[config.mk]
export PLATFORM = ihp-sg13g2
export DESIGN_NAME = fg_bbox_tracker
export DESIGN_NICKNAME = d
export VERILOG_FILES = /design/src/rtl/fg_bbox_tracker.sv
export SDC_FILE = /design/constraint.sdc
export NUM_CORES = 1
export LEC_CHECK = 0
export BUFFER_PORTS_ARGS = -buffer_cell sg13g2_buf_2
export CORE_MARGIN = 24
export CORE_UTILIZATION = 45
export CTS_CLUSTER_DIAMETER = 60
export DETAILED_ROUTE_END_ITERATION = 8
export GPL_TIMING_DRIVEN = 1
export PLACE_DENSITY = 0.66
export SYNTH_ARGS = -nofsm -noshare
export SYNTH_HDL_FRONTEND = slang
export SYNTH_SLANG_ARGS = --single-unit
export TNS_END_PERCENT = 5
[constraint.sdc]
create_clock -name i_clk -period 1.5 [get_ports i_clk]
set_input_delay 0 -clock i_clk [delete_from_list [all_inputs] [get_ports i_clk]]
set_output_delay 0 -clock i_clk [all_outputs]
set_load 0.005 [all_outputs]
[src/rtl/fg_bbox_tracker.sv]
// fg_bbox_tracker: per-frame bounding box of foreground pixels.
//
// Consumes one foreground decision per accepted pixel in raster order and rebuilds the
// raster position locally. i_valid && i_sof marks pixel (0,0) and always starts a new
// frame. When the last pixel of a frame (H_ACTIVE-1, V_ACTIVE-1) is accepted, the frame
// result is reported with a one-cycle o_bbox_valid pulse. Report outputs hold between
// pulses.
//
// Ports:
//   i_clk, i_rst_n       clock, synchronous active-low reset
//   i_valid              pixel decision presented this cycle
//   i_sof, i_fg          start-of-frame marker and foreground flag, qualified by i_valid
//   o_bbox_valid         report pulse
//   o_found              frame count >= MIN_PIXELS
//   o_x_min..o_y_max     inclusive box limits (all 0 when not found)
//   o_count              foreground pixel count of the reported frame
//   o_cx, o_cy           centroid (only with FG_BBOX_CENTROID_EN)
//
// Build option FG_BBOX_CENTROID_EN: adds coordinate sums, two 29-step restoring dividers
// and the centroid outputs. The report then appears 31 cycles after the last pixel
// instead of 1.
module fg_bbox_tracker #(
  parameter int unsigned H_ACTIVE   = 640,
  parameter int unsigned V_ACTIVE   = 480,
  parameter int unsigned MIN_PIXELS = 64
) (
  input  logic        i_clk,
  input  logic        i_rst_n,
  input  logic        i_valid,
  input  logic        i_sof,
  input  logic        i_fg,
  output logic        o_bbox_valid,
  output logic        o_found,
  output logic [9:0]  o_x_min,
  output logic [9:0]  o_x_max,
  output logic [9:0]  o_y_min,
  output logic [9:0]  o_y_max,
  output logic [18:0] o_count
`ifdef FG_BBOX_CENTROID_EN
  ,
  output logic [9:0]  o_cx,
  output logic [9:0]  o_cy
`endif
);

  localparam int unsigned CW = 10;
  localparam int unsigned NW = 19;
  localparam logic [CW-1:0] XLast  = CW'(H_ACTIVE - 1);
  localparam logic [CW-1:0] YLast  = CW'(V_ACTIVE - 1);
  localparam logic [NW-1:0] MinCnt = NW'(MIN_PIXELS);

`ifdef FG_BBOX_CENTROID_EN
  localparam int unsigned SW = 29;
  localparam logic [4:0] DivIters = 5'd29;
  // StDivide: divider running and no new frame started yet.
  typedef enum logic [1:0] {StIdle, StAccum, StDivide} state_e;
`else
  typedef enum logic [1:0] {StIdle, StAccum} state_e;
`endif

  state_e state_q, state_d;

  logic [CW-1:0] x_q, x_d, y_q, y_d;
  logic [CW-1:0] xmin_q, xmin_d, xmax_q, xmax_d, ymin_q, ymin_d, ymax_q, ymax_d;
  logic [NW-1:0] cnt_q, cnt_d;

  logic [CW-1:0] pix_x, pix_y;
  logic          acc_en, last_pix;
  logic [CW-1:0] b_xmin, b_xmax, b_ymin, b_ymax;
  logic [NW-1:0] b_cnt;
  logic [CW-1:0] f_xmin, f_xmax, f_ymin, f_ymax;
  logic [NW-1:0] f_cnt;
  logic          f_found;

  logic          rep_valid_q, rep_found_q;
  logic [CW-1:0] rep_xmin_q, rep_xmax_q, rep_ymin_q, rep_ymax_q;
  logic [NW-1:0] rep_cnt_q;

`ifdef FG_BBOX_CENTROID_EN
  logic [SW-1:0] sumx_q, sumx_d, sumy_q, sumy_d;
  logic [SW-1:0] b_sumx, b_sumy, f_sumx, f_sumy;
  logic          busy_q, div_done;
  logic [4:0]    div_cnt_q;
  logic          snap_found_q;
  logic [NW-1:0] snap_cnt_q;
  logic [CW-1:0] snap_xmin_q, snap_xmax_q, snap_ymin_q, snap_ymax_q;
  logic [SW-1:0] qx_q, qy_q;
  logic [NW-1:0] rx_q, ry_q;
  logic [NW+SW-1:0] step_x, step_y;
  logic [CW-1:0] rep_cx_q, rep_cy_q;

  // One restoring-division iteration; returns {remainder, quotient/dividend shift reg}.
  function automatic logic [NW+SW-1:0] div_step(input logic [NW-1:0] rem,
                                                input logic [SW-1:0] quo,
                                                input logic [NW-1:0] den);
    logic [NW:0] trial;
    trial = {rem, quo[SW-1]};
    if (trial >= {1'b0, den}) begin
      div_step = {NW'(trial - {1'b0, den}), quo[SW-2:0], 1'b1};
    end else begin
      div_step = {trial[NW-1:0], quo[SW-2:0], 1'b0};
    end
  endfunction

  assign div_done = busy_q && (div_cnt_q == DivIters);
  assign step_x   = div_step(rx_q, qx_q, snap_cnt_q);
  assign step_y   = div_step(ry_q, qy_q, snap_cnt_q);
`endif

  // Datapath: raster position, accumulators and this pixel's contribution.
  always_comb begin
    pix_x    = i_sof ? '0 : x_q;
    pix_y    = i_sof ? '0 : y_q;
    acc_en   = i_valid && (i_sof || (state_q == StAccum));
    last_pix = acc_en && (pix_x == XLast) && (pix_y == YLast);

    // A sof pixel starts from fresh accumulators, dropping any partial frame.
    if (i_sof) begin
      b_xmin = XLast;
      b_xmax = '0;
      b_ymin = YLast;
      b_ymax = '0;
      b_cnt  = '0;
    end else begin
      b_xmin = xmin_q;
      b_xmax = xmax_q;
      b_ymin = ymin_q;
      b_ymax = ymax_q;
      b_cnt  = cnt_q;
    end

    f_xmin  = (i_fg && (pix_x < b_xmin)) ? pix_x : b_xmin;
    f_xmax  = (i_fg && (pix_x > b_xmax)) ? pix_x : b_xmax;
    f_ymin  = (i_fg && (pix_y < b_ymin)) ? pix_y : b_ymin;
    f_ymax  = (i_fg && (pix_y > b_ymax)) ? pix_y : b_ymax;
    f_cnt   = b_cnt + NW'(i_fg);
    f_found = (f_cnt >= MinCnt);

    xmin_d = xmin_q;
    xmax_d = xmax_q;
    ymin_d = ymin_q;
    ymax_d = ymax_q;
    cnt_d  = cnt_q;
    if (last_pix) begin
      xmin_d = XLast;
      xmax_d = '0;
      ymin_d = YLast;
      ymax_d = '0;
      cnt_d  = '0;
    end else if (acc_en) begin
      xmin_d = f_xmin;
      xmax_d = f_xmax;
      ymin_d = f_ymin;
      ymax_d = f_ymax;
      cnt_d  = f_cnt;
    end

`ifdef FG_BBOX_CENTROID_EN
    b_sumx = i_sof ? '0 : sumx_q;
    b_sumy = i_sof ? '0 : sumy_q;
    f_sumx = b_sumx + (i_fg ? SW'(pix_x) : '0);
    f_sumy = b_sumy + (i_fg ? SW'(pix_y) : '0);
    sumx_d = sumx_q;
    sumy_d = sumy_q;
    if (last_pix) begin
      sumx_d = '0;
      sumy_d = '0;
    end else if (acc_en) begin
      sumx_d = f_sumx;
      sumy_d = f_sumy;
    end
`endif

    // Position advances on every accepted input, even while waiting for sof.
    x_d = x_q;
    y_d = y_q;
    if (i_valid) begin
      if (pix_x == XLast) begin
        x_d = '0;
        y_d = (pix_y == YLast) ? '0 : pix_y + 1'b1;
      end else begin
        x_d = pix_x + 1'b1;
        y_d = pix_y;
      end
    end
  end

  always_comb begin
    state_d = state_q;
    if (last_pix) begin
`ifdef FG_BBOX_CENTROID_EN
      state_d = StDivide;
`else
      state_d = StIdle;
`endif
    end else if (i_valid && i_sof) begin
      state_d = StAccum;
`ifdef FG_BBOX_CENTROID_EN
    end else if ((state_q == StDivide) && div_done) begin
      state_d = StIdle;
`endif
    end
  end

  always_ff @(posedge i_clk) begin
    if (!i_rst_n) begin
      state_q     <= StIdle;
      x_q         <= '0;
      y_q         <= '0;
      xmin_q      <= XLast;
      xmax_q      <= '0;
      ymin_q      <= YLast;
      ymax_q      <= '0;
      cnt_q       <= '0;
      rep_valid_q <= 1'b0;
      rep_found_q <= 1'b0;
      rep_xmin_q  <= '0;
      rep_xmax_q  <= '0;
      rep_ymin_q  <= '0;
      rep_ymax_q  <= '0;
      rep_cnt_q   <= '0;
`ifdef FG_BBOX_CENTROID_EN
      sumx_q       <= '0;
      sumy_q       <= '0;
      busy_q       <= 1'b0;
      div_cnt_q    <= '0;
      snap_found_q <= 1'b0;
      snap_cnt_q   <= '0;
      snap_xmin_q  <= '0;
      snap_xmax_q  <= '0;
      snap_ymin_q  <= '0;
      snap_ymax_q  <= '0;
      qx_q         <= '0;
      qy_q         <= '0;
      rx_q         <= '0;
      ry_q         <= '0;
      rep_cx_q     <= '0;
      rep_cy_q     <= '0;
`endif
    end else begin
      state_q     <= state_d;
      x_q         <= x_d;
      y_q         <= y_d;
      xmin_q      <= xmin_d;
      xmax_q      <= xmax_d;
      ymin_q      <= ymin_d;
      ymax_q      <= ymax_d;
      cnt_q       <= cnt_d;
      rep_valid_q <= 1'b0;
`ifdef FG_BBOX_CENTROID_EN
      sumx_q <= sumx_d;
      sumy_q <= sumy_d;
      if (last_pix) begin
        busy_q       <= 1'b1;
        div_cnt_q    <= '0;
        snap_found_q <= f_found;
        snap_cnt_q   <= f_cnt;
        snap_xmin_q  <= f_found ? f_xmin : '0;
        snap_xmax_q  <= f_found ? f_xmax : '0;
        snap_ymin_q  <= f_found ? f_ymin : '0;
        snap_ymax_q  <= f_found ? f_ymax : '0;
        qx_q         <= f_sumx;
        qy_q         <= f_sumy;
        rx_q         <= '0;
        ry_q         <= '0;
      end else if (div_done) begin
        busy_q      <= 1'b0;
        rep_valid_q <= 1'b1;
        rep_found_q <= snap_found_q;
        rep_cnt_q   <= snap_cnt_q;
        rep_xmin_q  <= snap_xmin_q;
        rep_xmax_q  <= snap_xmax_q;
        rep_ymin_q  <= snap_ymin_q;
        rep_ymax_q  <= snap_ymax_q;
        // Quotient is bounded by the largest coordinate, so the low bits are exact.
        rep_cx_q    <= snap_found_q ? qx_q[CW-1:0] : '0;
        rep_cy_q    <= snap_found_q ? qy_q[CW-1:0] : '0;
      end else if (busy_q) begin
        div_cnt_q <= div_cnt_q + 5'd1;
        // Not-found frames skip the divide (count may be zero).
        if (snap_found_q) begin
          {rx_q, qx_q} <= step_x;
          {ry_q, qy_q} <= step_y;
        end
      end
`else
      if (last_pix) begin
        rep_valid_q <= 1'b1;
        rep_found_q <= f_found;
        rep_cnt_q   <= f_cnt;
        rep_xmin_q  <= f_found ? f_xmin : '0;
        rep_xmax_q  <= f_found ? f_xmax : '0;
        rep_ymin_q  <= f_found ? f_ymin : '0;
        rep_ymax_q  <= f_found ? f_ymax : '0;
      end
`endif
    end
  end

  assign o_bbox_valid = rep_valid_q;
  assign o_found      = rep_found_q;
  assign o_x_min      = rep_xmin_q;
  assign o_x_max      = rep_xmax_q;
  assign o_y_min      = rep_ymin_q;
  assign o_y_max      = rep_ymax_q;
  assign o_count      = rep_cnt_q;
`ifdef FG_BBOX_CENTROID_EN
  assign o_cx         = rep_cx_q;
  assign o_cy         = rep_cy_q;
`endif

endmodule

==> Yosys cells after proc, flatten, opt, wreduce, memory -nomap -nowiden <==
Index checks and enable logic that the tools add are counted.
{ "classes": {"muxes": 19, "n_lt_le_gt_ge": 5, "bitwise_logic": 1, "div": 0, "shifts": 0, "n_eq_ne": 2, "reduce_logical": 10, "add_sub_neg": 3, "multipliers": 0} }
{ "ops": {"columns": ["operator", "count"], "rows": [
  ["$mux W10", 17],
  ["$add A10 B1 Y10 const B", 2],
  ["$gt A10 B10 Y1", 2],
  ["$lt A10 B10 Y1", 2],
  ["$add A19 B1 Y19", 1],
  ["$ge A19 B7 Y1 const B", 1],
  ["$mux W19", 1],
  ["$eq A10 B10 Y1 const B", 1],
  ["$eq A10 B9 Y1 const B", 1],
  ["$logic_and A1 B1 Y1", 8],
  ["$reduce_or A2 Y1", 1],
  ["$logic_or A1 B1 Y1", 1],
  ["$mux W1", 1],
  ["$not A1 Y1", 1]
]} }
{ "word_totals": {"ram_bits": 0, "mem_count": 0, "in_bits": 5, "register_bits": 141, "rom_bits": 0, "output_inout_bits": 61, "latchBits": 0, "wordCells": 55} }

==> Longest topological paths before layout <==
Gate-level depths: netlist of the first run.
{ "depth": {"ltp_word": 5, "depth_mapped": 13, "depth_no_buf": 8} }

==> Worst setup path after synthesis of the first run <==
Ideal clock, no wire load.
{ "synth_timing": {"kind": "flip-flop to flip-flop", "start": "reg cnt_q[4]", "end": "reg rep_ymin_q[4] (netlist: o_y_min[4])", "stages_incl_launch_ff": 14, "setup_slack_ns": -0.180, "arrival_time_ns": 1.553, "setup_ns": 0.127, "cell_sequence": "dfrbpq_1 buf_8 and4_1 and4_1 buf_8 and4_1 buf_8 nand3_1 mux2_1 nand2_2 nand2_2 buf_8 buf_16 o21ai_1"} }
{ "synth_via": {"elab_chain_cells": 4} }
{ "synth_rtl": {"columns": ["element", "line", "source"], "rows": [
  ["start, declared", "65", "logic [NW-1:0] cnt_q, cnt_d;"],
  ["start signal, assigned", "248", "cnt_q <= cnt_d;"],
  ["$mux W19", "118", "if (i_sof) begin"],
  ["$add A19 B1 Y19", "136", "f_cnt = b_cnt + NW'(i_fg);"],
  ["$ge A19 B7 Y1", "137", "f_found = (f_cnt >= MinCnt);"],
  ["$mux W10", "293", "rep_ymin_q <= f_found ? f_ymin : '0;"],
  ["end signal, assigned", "293", null],
  ["end, declared", "76", "logic [CW-1:0] rep_xmin_q, rep_xmax_q, rep_ymin_q, rep_ymax_q;"]
]} }
Every way passes these cells.
A chain may end at the register's enable or synchronous reset.

==> Final worst setup path of the first run <==
{ "layout_timing": {"start": "reg cnt_q[5]", "end": "reg rep_ymax_q[2] (netlist: o_y_max[2])"} }
{ "layout_via": {"elab_chain_cells": 4} }
{ "layout_rtl": {"columns": ["element", "line", "source"], "rows": [
  ["$mux W19", "118", null],
  ["$add A19 B1 Y19", "136", null],
  ["$ge A19 B7 Y1", "137", null],
  ["$mux W10", "294", "rep_ymax_q <= f_found ? f_ymax : '0;"],
  ["end signal, assigned", "294", null],
  ["end, declared", "76", null]
]} }
Every way passes these cells.

==> metrics.txt, run 1 <==
Max Cap Viol 0; initial antenna violation count 0; FF+latch count, synth approximately 140; worst min-delay path startpoint i_sof; CP cell instances and4_1 -> and4_1 -> and4_1 -> nand3_1 -> a22oi_1 -> a21oi_2 -> buf_8 -> buf_16 -> a22oi_1 -> inv_1; FF-to-FF path depth 10; Crit Path Class flip-flop to flip-flop; Post-Route WL between 30 and 40 mm; Final TNS setup -2.29 ns; reg2reg setup slack -0.13 ns; setup ws final -0.132 ns; Area Overhead vs Synth 29.5%; Row Count 48; fmax just over 0.6 GHz; synth warn 1; Final Slew Violations 0; CP required between 1.5 and 2 ns; HP Class input pin to flip-flop; core outline area around 33000 um^2; RePlAce Congestion about 0.5; Cells after Synth between 1000 and 1500; WHS Endpoint state_q[0]$_SDFFE_PP0P_; worst path buffer plus inverter count 3; outcome finished, violations left; CTS tree done; CTS root buffer buf_8; Longest Clk Path Bufs 3; delay-heaviest family, CP simple AND/OR/NAND/NOR gates; initial DRC count approximately 410; CP Launch Type flip-flop; RSZ-0062 raised after global routing true; number of setup violations in the final report 40; worst IR drop on VDD a little under 10000 uV; largest net degree at the start of global routing 17; DR pass1 iterations 5; global route overflow 0; type of destination of the critical path flip-flop; final hold violations 0; PwrDens 511 nW/um^2; hold depth 3; slowest CP cell a22oi_1; via count between 7000 and 8000; post-synth cell types 39; later-pin clock latency in the skew report between 0.3 and 0.4 ns; leakage ~960 nW; n_taps 0; drt wl/cell around 24 um; I/O pin count 66; final worst path period share 109%; violated checks max-fanout violations, negative setup slack; die area between 50000 and 60000 um^2; Pwr Total around 0.01 W; share of layout cells above drive strength 1 between 10% and 20%; synthesized cell area roughly 15000 um^2; global-route wire length before repair about 52 mm; critical path peak fanout 8; Diodes inserted 0; Setup Skew roughly 0.0056 ns; Worst Path Arrival approximately 1.9 ns; share of the synthesized area in the top cell type between 40 and 50%; number of global-route vias before repair 7988; hpwl dp 25.7 mm; Tmin final ~1.6 ns; Die Y roughly 230 um; number of vias per cell 5.62; register area share after synthesis 45.2%; NumNets Final about 1400; # DRC 0; Num CTS Buffers 49; DP Area around 18000 um^2; number of max-fanout violations in the final report 1; CP peak stage delay 0.20 ns; worst r2r src cnt_q[5]$_SDFFE_PP0P_; Synth area leaders dfrbpq_1, o21ai_1, nand2_1, nor2_1, a21oi_1; GR Util All Layers 8.13%; clock sink count roughly 140; Die Span X about 230 um; r2r endpoint o_y_max[2]$_SDFFE_PN0P_; Worst-Margin Slew around 0.25 ns; most used cell, CP and4_1; Reg clk slew, reported paths approximately 0.03 ns; Top FF cell, synth dfrbpq_1; Syn Area/Cell around 15 um^2; port bufs 65; H-tree levels 5; Worst slew margin 90.2%; final instance area 19800 um^2; DRT antenna net count 0; Initial Util between 40% and 50%; biggest area consumer among synthesized cells dfrbpq_1
cell usage after synthesis, types with 15 or more instances:
master	count
a21oi_1	58
a22oi_1	41
and2_1	23
buf_1	61
buf_2	15
dfrbpq_1	141
inv_1	48
mux2_1	28
nand2_1	140
nand2b_1	22
nand3_1	22
nand4_1	17
nor2_1	82
nor2b_1	39
nor3_1	36
o21ai_1	114
xnor2_1	15
state kept, by name, indices dropped and copies added, names as in the netlist:
signal        flops
xmin_q           10
x_q              10
o_x_min          10
o_found           1
o_x_max          10
o_count          19
ymax_q           10
y_q              10
o_y_min          10
ymin_q           10
cnt_q            19
state_q           1
o_y_max          10
o_bbox_valid      1
xmax_q           10
where the power goes:
group          internal (W)  switching, W
clock               0.00319       0.00138
sequential          0.00510     0.0000287
combinational      0.000153      0.000262
area by class of cell:
class	instances	area, um^2
sequential	141	6910
multi-input combinational	727	7130
clock inverter	13	70.8
tie	141	1020
inverter	49	272
fill	1854	13600
clock buffer	49	1500
timing repair buffer	299	2870
metrics by stage:
step / instances / util [%] / hold slack, ns / worst slack, ns
after floorplan: 1156 / - / 0.155 / -0.133
after global placement: 1350 / 53.4 / 0.202 / -0.0920
after detailed placement: 1350 / 53.4 / 0.204 / -0.115
after CTS: 1416 / 58.5 / 0.00178 / -0.115
after global routing: 1419 / 59.3 / 0.0284 / -0.200
final: 1419 / 59.3 / 0.00536 / -0.132
cells by family after synthesis:
logic type | count (synthesis) | share of synthesized area [%]
AND/OR/NAND/NOR | 436 | 24.7
AO/OA/AOI/OAI | 236 | 15.2
buffers and inverters | 147 | 8.98
flip-flops | 141 | 45.2
multiplexers | 28 | 3.32
XOR/XNOR | 27 | 2.56
other | 1 | 0.0475
layer usage:
metal	GRT usage [%]	share of wire (%)	vias up	wire [um]
Metal5	0	0	-	0
Metal4	0.137	3.8	0	1280
Metal3	13.2	45	195	15000
Metal2	19.9	51	3540	17100
Metal1	-	-	4237	-
how the worst max path moves through the flow:
stage	startpoint	end	slack, ns	cells past startpoint
2_1_floorplan	cnt_q[2]$_SDFFE_PP0P_	o_y_min[4]$_SDFFE_PN0P_	-0.13	13
3_3_place_gp	i_sof	o_y_max[0]$_SDFFE_PN0P_	-0.09	12
3_5_place_dp	cnt_q[2]$_SDFFE_PP0P_	o_y_max[2]$_SDFFE_PN0P_	-0.11	10
4_1_cts	cnt_q[5]$_SDFFE_PP0P_	o_y_max[2]$_SDFFE_PN0P_	-0.11	10
5_1_grt	cnt_q[5]$_SDFFE_PP0P_	o_y_max[2]$_SDFFE_PN0P_	-0.20	10
6_report	cnt_q[5]$_SDFFE_PP0P_	o_y_max[2]$_SDFFE_PN0P_	-0.13	10
worst min-delay path, stage by stage:
cell and delay (ns):
buf_2 0.11, nand2_1 0.14, a21oi_1 0.09
placed cells by master, fill, tap and decap left out, types with 8 or more instances in the layout:
| master | count |
|---|---|
| buf_1 | 162 |
| tiehi | 141 |
| dfrbpq_1 | 137 |
| nand2_1 | 135 |
| o21ai_1 | 114 |
| buf_2 | 98 |
| nor2_1 | 81 |
| inv_1 | 61 |
| buf_8 | 56 |
| a21oi_1 | 55 |
| a22oi_1 | 41 |
| nor2b_1 | 34 |
| nor3_1 | 32 |
| mux2_1 | 27 |
| nand3_1 | 22 |
| nand2b_1 | 22 |
| and2_1 | 19 |
| nand4_1 | 17 |
| buf_16 | 17 |
| xnor2_1 | 15 |
| buf_4 | 13 |
| xor2_1 | 12 |
| a221oi_1 | 11 |
| a21o_1 | 10 |
| nand2_2 | 10 |
| nor4_1 | 9 |
| and4_1 | 8 |
repair_timing:
item,CTS,global route
setup endpoints to repair,78,105
hold endpoints to repair,9,0
hold buffers,2,0
setup buffers,2,3
gates resized for setup,19,50
pin swaps,6,31
Power figures use the tool's default switching activity.
==> inputs of run 2 (changes only) <==
--- a/config.mk
+++ b/config.mk
@@ -8,10 +8,10 @@
 export BUFFER_PORTS_ARGS = -buffer_cell sg13g2_buf_2
 export CORE_MARGIN = 24
 export CORE_UTILIZATION = 45
+export CTS_BUF_LIST = sg13g2_buf_4 sg13g2_buf_8
 export CTS_CLUSTER_DIAMETER = 60
 export DETAILED_ROUTE_END_ITERATION = 8
 export GPL_TIMING_DRIVEN = 1
-export PLACE_DENSITY = 0.66
 export SYNTH_ARGS = -nofsm -noshare
 export SYNTH_HDL_FRONTEND = slang
 export SYNTH_SLANG_ARGS = --single-unit
==> constraint.sdc (replaced) <==
create_clock -name i_clk -period 1.6 [get_ports i_clk]
set_input_delay 0 -clock i_clk [delete_from_list [all_inputs] [get_ports i_clk]]
set_output_delay 0 -clock i_clk [all_outputs]
set_load 0.005 [all_outputs]
==> run 2 against run 1 <==
The run still ends with max-fanout violations, negative setup slack unresolved. Largest cell class unchanged. Final area fell by 3.4%. Count of clock-buffer cells in the layout is the same. Non-clock buffer count shrank 25. Cell count shrank 1.8%. Worst setup slack gained 0.12 ns. Sequential share of layout area increased by 1.3 points. Maximum frequency rose by 1.4%. Total power fell by 15%. Wire length is 0.95% lower. Register-to-register slack improved by 0.12 ns.
==> metrics.txt, run 2 (synthesis results as in run 1) <==
area of the multi-input gates between 7000 and 8000 um^2; leakage ~1000 nW; fmax between 0.6 and 0.7 GHz; Max Cap Viol 0; worst IR drop on VDD 10500 uV; drt wl/cell approximately 24 um; Num CTS Buffers 49; Pwr Total 0.00862 W; initial antenna violation count 0; number of vias per cell about 5.7; CTS tree done; final instance area between 15000 and 20000 um^2; n_taps 0; number of max-fanout violations in the final report 1; NumNets Final 1388; Tmin final between 1.5 and 2 ns; largest net degree at the start of global routing 17; Fill cells about 1900; share of layout cells above drive strength 1 15.3%; commonest non-fill, non-tap cell in the layout buf_1; violated checks max-fanout violations, negative setup slack; DR pass1 iterations 5; GR Util All Layers around 8%; H-tree levels 5; number of setup violations in the final report 2; DP Area 17400 um^2; HP Class input pin to flip-flop; die area between 50000 and 60000 um^2; type of destination of the critical path flip-flop; beginning of the critical path cnt_q[7]$_SDFFE_PP0P_; via count around 7900; Finished Layout Cells between 1000 and 1500; Die Y around 230 um; clock sink count 141; CP required roughly 1.8 ns; number of global-route vias before repair between 7000 and 8000; worst r2r src cnt_q[7]$_SDFFE_PP0P_; Area Overhead vs Synth 25.1%; # DRC 0; core outline area 33400 um^2; initial DRC count 474; Final TNS setup -0.0161 ns; Diodes inserted 0; worst min-delay path startpoint i_sof; Die Span X between 200 and 250 um; Setup Skew about 0.01 ns; Row Count between 40 and 50; CTS root buffer buf_8; commonest non-fill, non-tap cells in the layout buf_1, tiehi, nand2_1, dfrbpq_1, o21ai_1; Crit Path Class flip-flop to flip-flop; RePlAce Congestion about 0.51; CP Launch Type flip-flop; final worst path period share 101%; storage element area ~7000 um^2; hpwl dp 25.4 mm; Reg clk slew, reported paths 0.03 ns; PwrDens ~450 nW/um^2; Inst Count DP 1311; Worst Path Arrival approximately 1.8 ns; critical path peak fanout 4; DRT antenna net count 0; Post-Route WL 33.0 mm; RSZ-0062 raised after global routing true; port bufs 65; Final Slew Violations 0; global route overflow 0; final hold violations 0; I/O pin count 66; outcome finished, violations left; Longest Clk Path Bufs 3; Worst slew margin 91.5%; Initial Util 45.8%; later-pin clock latency in the skew report a little over 0.3 ns; setup ws final -0.0101 ns; global-route wire length before repair roughly 52 mm; Worst-Margin Slew 0.213 ns
-- run 2: changes by cell type in the layout (fill, tap and decap cells not counted), sizes merged --
cell,change
dlygate4sd3,+1
buf,-26
-- run 2: cell type report --
cell class | count | share of cell area (%)
multi-input combinational | 727 | 37.0
timing repair buffer | 274 | 13.6
tie | 141 | 5.35
clock inverter | 13 | 0.370
clock buffer | 49 | 6.04
sequential | 141 | 36.2
inverter | 49 | 1.43
-- run 2: critical path, cell delays in order, from the launching register on --
cell	delay (ns)
dfrbpq_2	0.19
nand3b_1	0.14
nor4_2	0.19
and4_1	0.19
nand3_1	0.14
a22oi_1	0.22
a21oi_2	0.15
buf_8	0.12
buf_1	0.06
a21o_1	0.10
-- run 2: timing repair --
| action | CTS | global route |
|---|---|---|
| hold buffers | 3 | 0 |
| setup buffers | 3 | 15 |
| hold endpoints to repair | 6 | 0 |
| resized for setup | 8 | 50 |
| pin swaps | 2 | 27 |
| setup endpoints to repair | 54 | 107 |
-- run 2: stage by stage --
stage               hold WS, ns  utilization (%)  worst slack, ns
finish                    0.133             57.3          -0.0101
global route              0.140             57.3           -0.125
CTS                       0.121             56.2          0.00469
detailed placement        0.226             52.2          -0.0775
global placement          0.232             52.2          -0.0608
floorplan                 0.155                -          -0.0327
-- run 2: path summary, 6_finish.rpt --
path | endpoint | slack [ns] | cells past startpoint
worst min-delay path | ymax_q[8]$_SDFFE_PP0P_ | 0.13 | 5
worst max-delay path | o_y_min[9]$_SDFFE_PN0P_ | -0.01 | 9
worst max register to register | o_y_min[9]$_SDFFE_PN0P_ | -0.01 | 9
worst min register to register | o_y_min[3]$_SDFFE_PN0P_ | 0.28 | 2
-- run 2: where the power goes --
group,switching (W),total (W),internal [W]
Combinational,0.000241,0.000377,0.000136
Sequential,0.0000258,0.00481,0.00478
Clock,0.00117,0.00344,0.00226
-- run 2: routing by layer --
metal | part of all wire, % | up-vias | wire (um) | GRT usage [%]
Metal5 | 0.061 | - | 20 | 0
Metal4 | 3.6 | 2 | 1190 | 0.105
Metal3 | 44 | 208 | 14600 | 13.2
Metal2 | 52 | 3571 | 17200 | 19.7
Metal1 | - | 4166 | - | -
==> inputs of run 3 (changes only) <==
--- a/config.mk
+++ b/config.mk
@@ -8,7 +8,7 @@
 export BUFFER_PORTS_ARGS = -buffer_cell sg13g2_buf_2
 export CORE_MARGIN = 24
 export CORE_UTILIZATION = 45
-export CTS_BUF_LIST = sg13g2_buf_4 sg13g2_buf_8
+export CTS_BUF_LIST = sg13g2_buf_8 sg13g2_buf_16
 export CTS_CLUSTER_DIAMETER = 60
 export DETAILED_ROUTE_END_ITERATION = 8
 export GPL_TIMING_DRIVEN = 1
==> run 3 against run 2 <==
The flow still finishes with violations (max-fanout violations, negative setup slack). Sequential cell count did not move. Final area grew 1.8%. Utilization increased by 1.0 points. Critical path depth stayed put. Sequential share of layout area is 0.61 points lower. Sequential power is essentially flat. Combinational power grew 1%. Cell count fell by 0.22%. First-iteration DRC count is 1.1% higher. Worst hold slack worse by 0.022 ns.
==> metrics.txt, run 3 (synthesis results as in run 1) <==
number of global-route vias before repair 8005; final hold violations 0; logic gate share of total power under 10%; # DRC 0; hpwl dp 25.4 mm; Initial Util a little under half; Final Slew Violations 0; number of max-fanout violations in the final report 1; Worst Path Arrival ~1.9 ns; Area Overhead vs Synth 27.3%; register share of total power about half; Pwr Total approximately 0.0095 W; Fill cells between 1500 and 2000; later-pin clock latency in the skew report approximately 0.37 ns; most used cell, CP a22oi_1; fmax approximately 0.62 GHz; Post-Route WL between 30 and 40 mm; worst IR drop on VDD about 8100 uV; critical path peak fanout 8; beginning of the critical path cnt_q[7]$_SDFFE_PP0P_; DRT antenna net count 0; I/O pin count 66; NetSw roughly 0.0016 W; RSZ-0062 raised after global routing true; initial DRC count roughly 480; CP endpoint o_y_max[0]$_SDFFE_PN0P_; RePlAce Congestion slightly above 0.5; commonest non-fill, non-tap cells in the layout tiehi, buf_1, nand2_1, dfrbpq_1, o21ai_1; final instance area slightly below 20000 um^2; die area between 50000 and 60000 um^2; reg2reg setup slack -0.01 ns; GR Util All Layers between 8 and 9%; final worst path period share 101%; number of setup violations in the final report 5; PwrDens about 490 nW/um^2; Setup Skew 0.00517 ns; global route overflow 0; Sw Share between 10% and 20%; CP Launch Type flip-flop; Max Cap Viol 0; Die Y between 200 and 250 um; violated checks max-fanout violations, negative setup slack; DR pass1 iterations 4; share of layout cells above drive strength 1 between 10% and 20%; H-tree levels 5; via count 8008; Clk pwr share 45.1%; clock sink count 141; setup ws final -0.0133 ns; type of destination of the critical path flip-flop; n_taps 0; Core Util, Final approximately three fifths; drt wl/cell approximately 24 um; r2r endpoint o_y_max[0]$_SDFFE_PN0P_; worst r2r src cnt_q[7]$_SDFFE_PP0P_; Longest Clk Path Bufs 3; number of vias per cell approximately 5.8; NumNets Final 1385; hold depth 5; largest net degree at the start of global routing 17; slowest CP cell a22oi_1; Diodes inserted 0; CP required 1.85 ns; CP cell instances nand3b_1 -> nor4_2 -> and4_1 -> nand3_1 -> a22oi_1 -> a21oi_2 -> buf_4 -> a22oi_1 -> inv_1; outcome finished, violations left; Worst-Margin Slew approximately 0.22 ns; port bufs 65; DP Area about 17000 um^2; global-route wire length before repair roughly 51 mm; CTS tree done; Die Span X 232 um; Pint approximately 0.008 W; CP peak stage delay around 0.22 ns; Reg clk slew, reported paths 0.02 ns; Crit Path Class flip-flop to flip-flop; Worst slew margin about nine tenths; leakage just under 1000 nW; Row Count between 40 and 50; FF-to-FF path depth 9; Num CTS Buffers between 40 and 50; HP Class input pin to flip-flop; core outline area roughly 33000 um^2; initial antenna violation count 0; commonest non-fill, non-tap cell in the layout tiehi; Tmin final approximately 1.6 ns; CTS root buffer buf_8
## run 3: changes by cell type in the layout (fill, tap and decap cells not counted), moves of 2 or more
cell and change:
dfrbpq_2 +2, buf_8 -14, dfrbpq_1 -2, buf_16 +16, buf_4 -2, buf_2 +2, buf_1 -5
## run 3: repair_timing
action / in CTS / in global routing
endpoints found under the setup margin: 59 / 110
hold endpoints to repair: 8 / 0
hold buffers: 3 / 0
gates resized for setup: 8 / 56
pin swaps: 2 / 29
setup buffers: 2 / 13
## run 3: metal layers
metal   global-route usage (%)  wire length (um)
Metal3                    13.0             14600
Metal5                       0                40
Metal4                   0.129              1210
Metal2                    19.8             17300
## run 3: power groups by stage
stage / Clock, W / Combinational [W] / Sequential [W]
2_1_floorplan: 0 / 0.000254 / 0.00484
3_3_place_gp: 0 / 0.000351 / 0.00485
3_5_place_dp: 0 / 0.000351 / 0.00485
4_1_cts: 0.00433 / 0.000359 / 0.00481
5_1_grt: 0.00451 / 0.000420 / 0.00481
6_report: 0.00427 / 0.000381 / 0.00481
## run 3: worst min-delay path by stage
stage	from	endpoint	slack, ns
2_1_floorplan	o_bbox_valid$_SDFF_PN0_	o_bbox_valid	0.16
3_3_place_gp	i_rst_n	o_count[11]$_SDFFE_PN0P_	0.23
3_5_place_dp	i_rst_n	o_count[11]$_SDFFE_PN0P_	0.23
4_1_cts	i_fg	ymax_q[9]$_SDFFE_PP0P_	0.1
5_1_grt	i_fg	o_y_max[9]$_SDFFE_PN0P_	0.13
6_report	i_fg	ymax_q[9]$_SDFFE_PP0P_	0.11
## run 3: metrics by stage
step | setup WS (ns) | hold WS (ns) | TNS [ns] | std cells
finish | -0.0133 | 0.111 | -0.0281 | 1391
CTS | 0.00129 | 0.0985 | 0 | 1378
detailed placement | -0.0775 | 0.226 | -2.06 | 1311
global placement | -0.0608 | 0.232 | -0.890 | 1311
floorplan | -0.0327 | 0.155 | -0.650 | 1156
global route | -0.119 | 0.127 | -3.28 | 1391
## run 3: critical path, delay by kind of cell (launching register included)
family | cells | cell delay (ns)
compound gates | 3 | 0.47
buf+inv | 2 | 0.17
flops | 1 | 0.19
simple gates | 4 | 0.67
## run 3: area by class of cell
type	instances	area (um^2)	share of cell area (%)
multi-input combinational	727	7070	36.3
sequential	141	6930	35.6
timing repair buffer	271	2590	13.3
clock buffer	49	1500	7.73
tie	141	1020	5.26
inverter	49	276	1.42
clock inverter	13	70.8	0.364
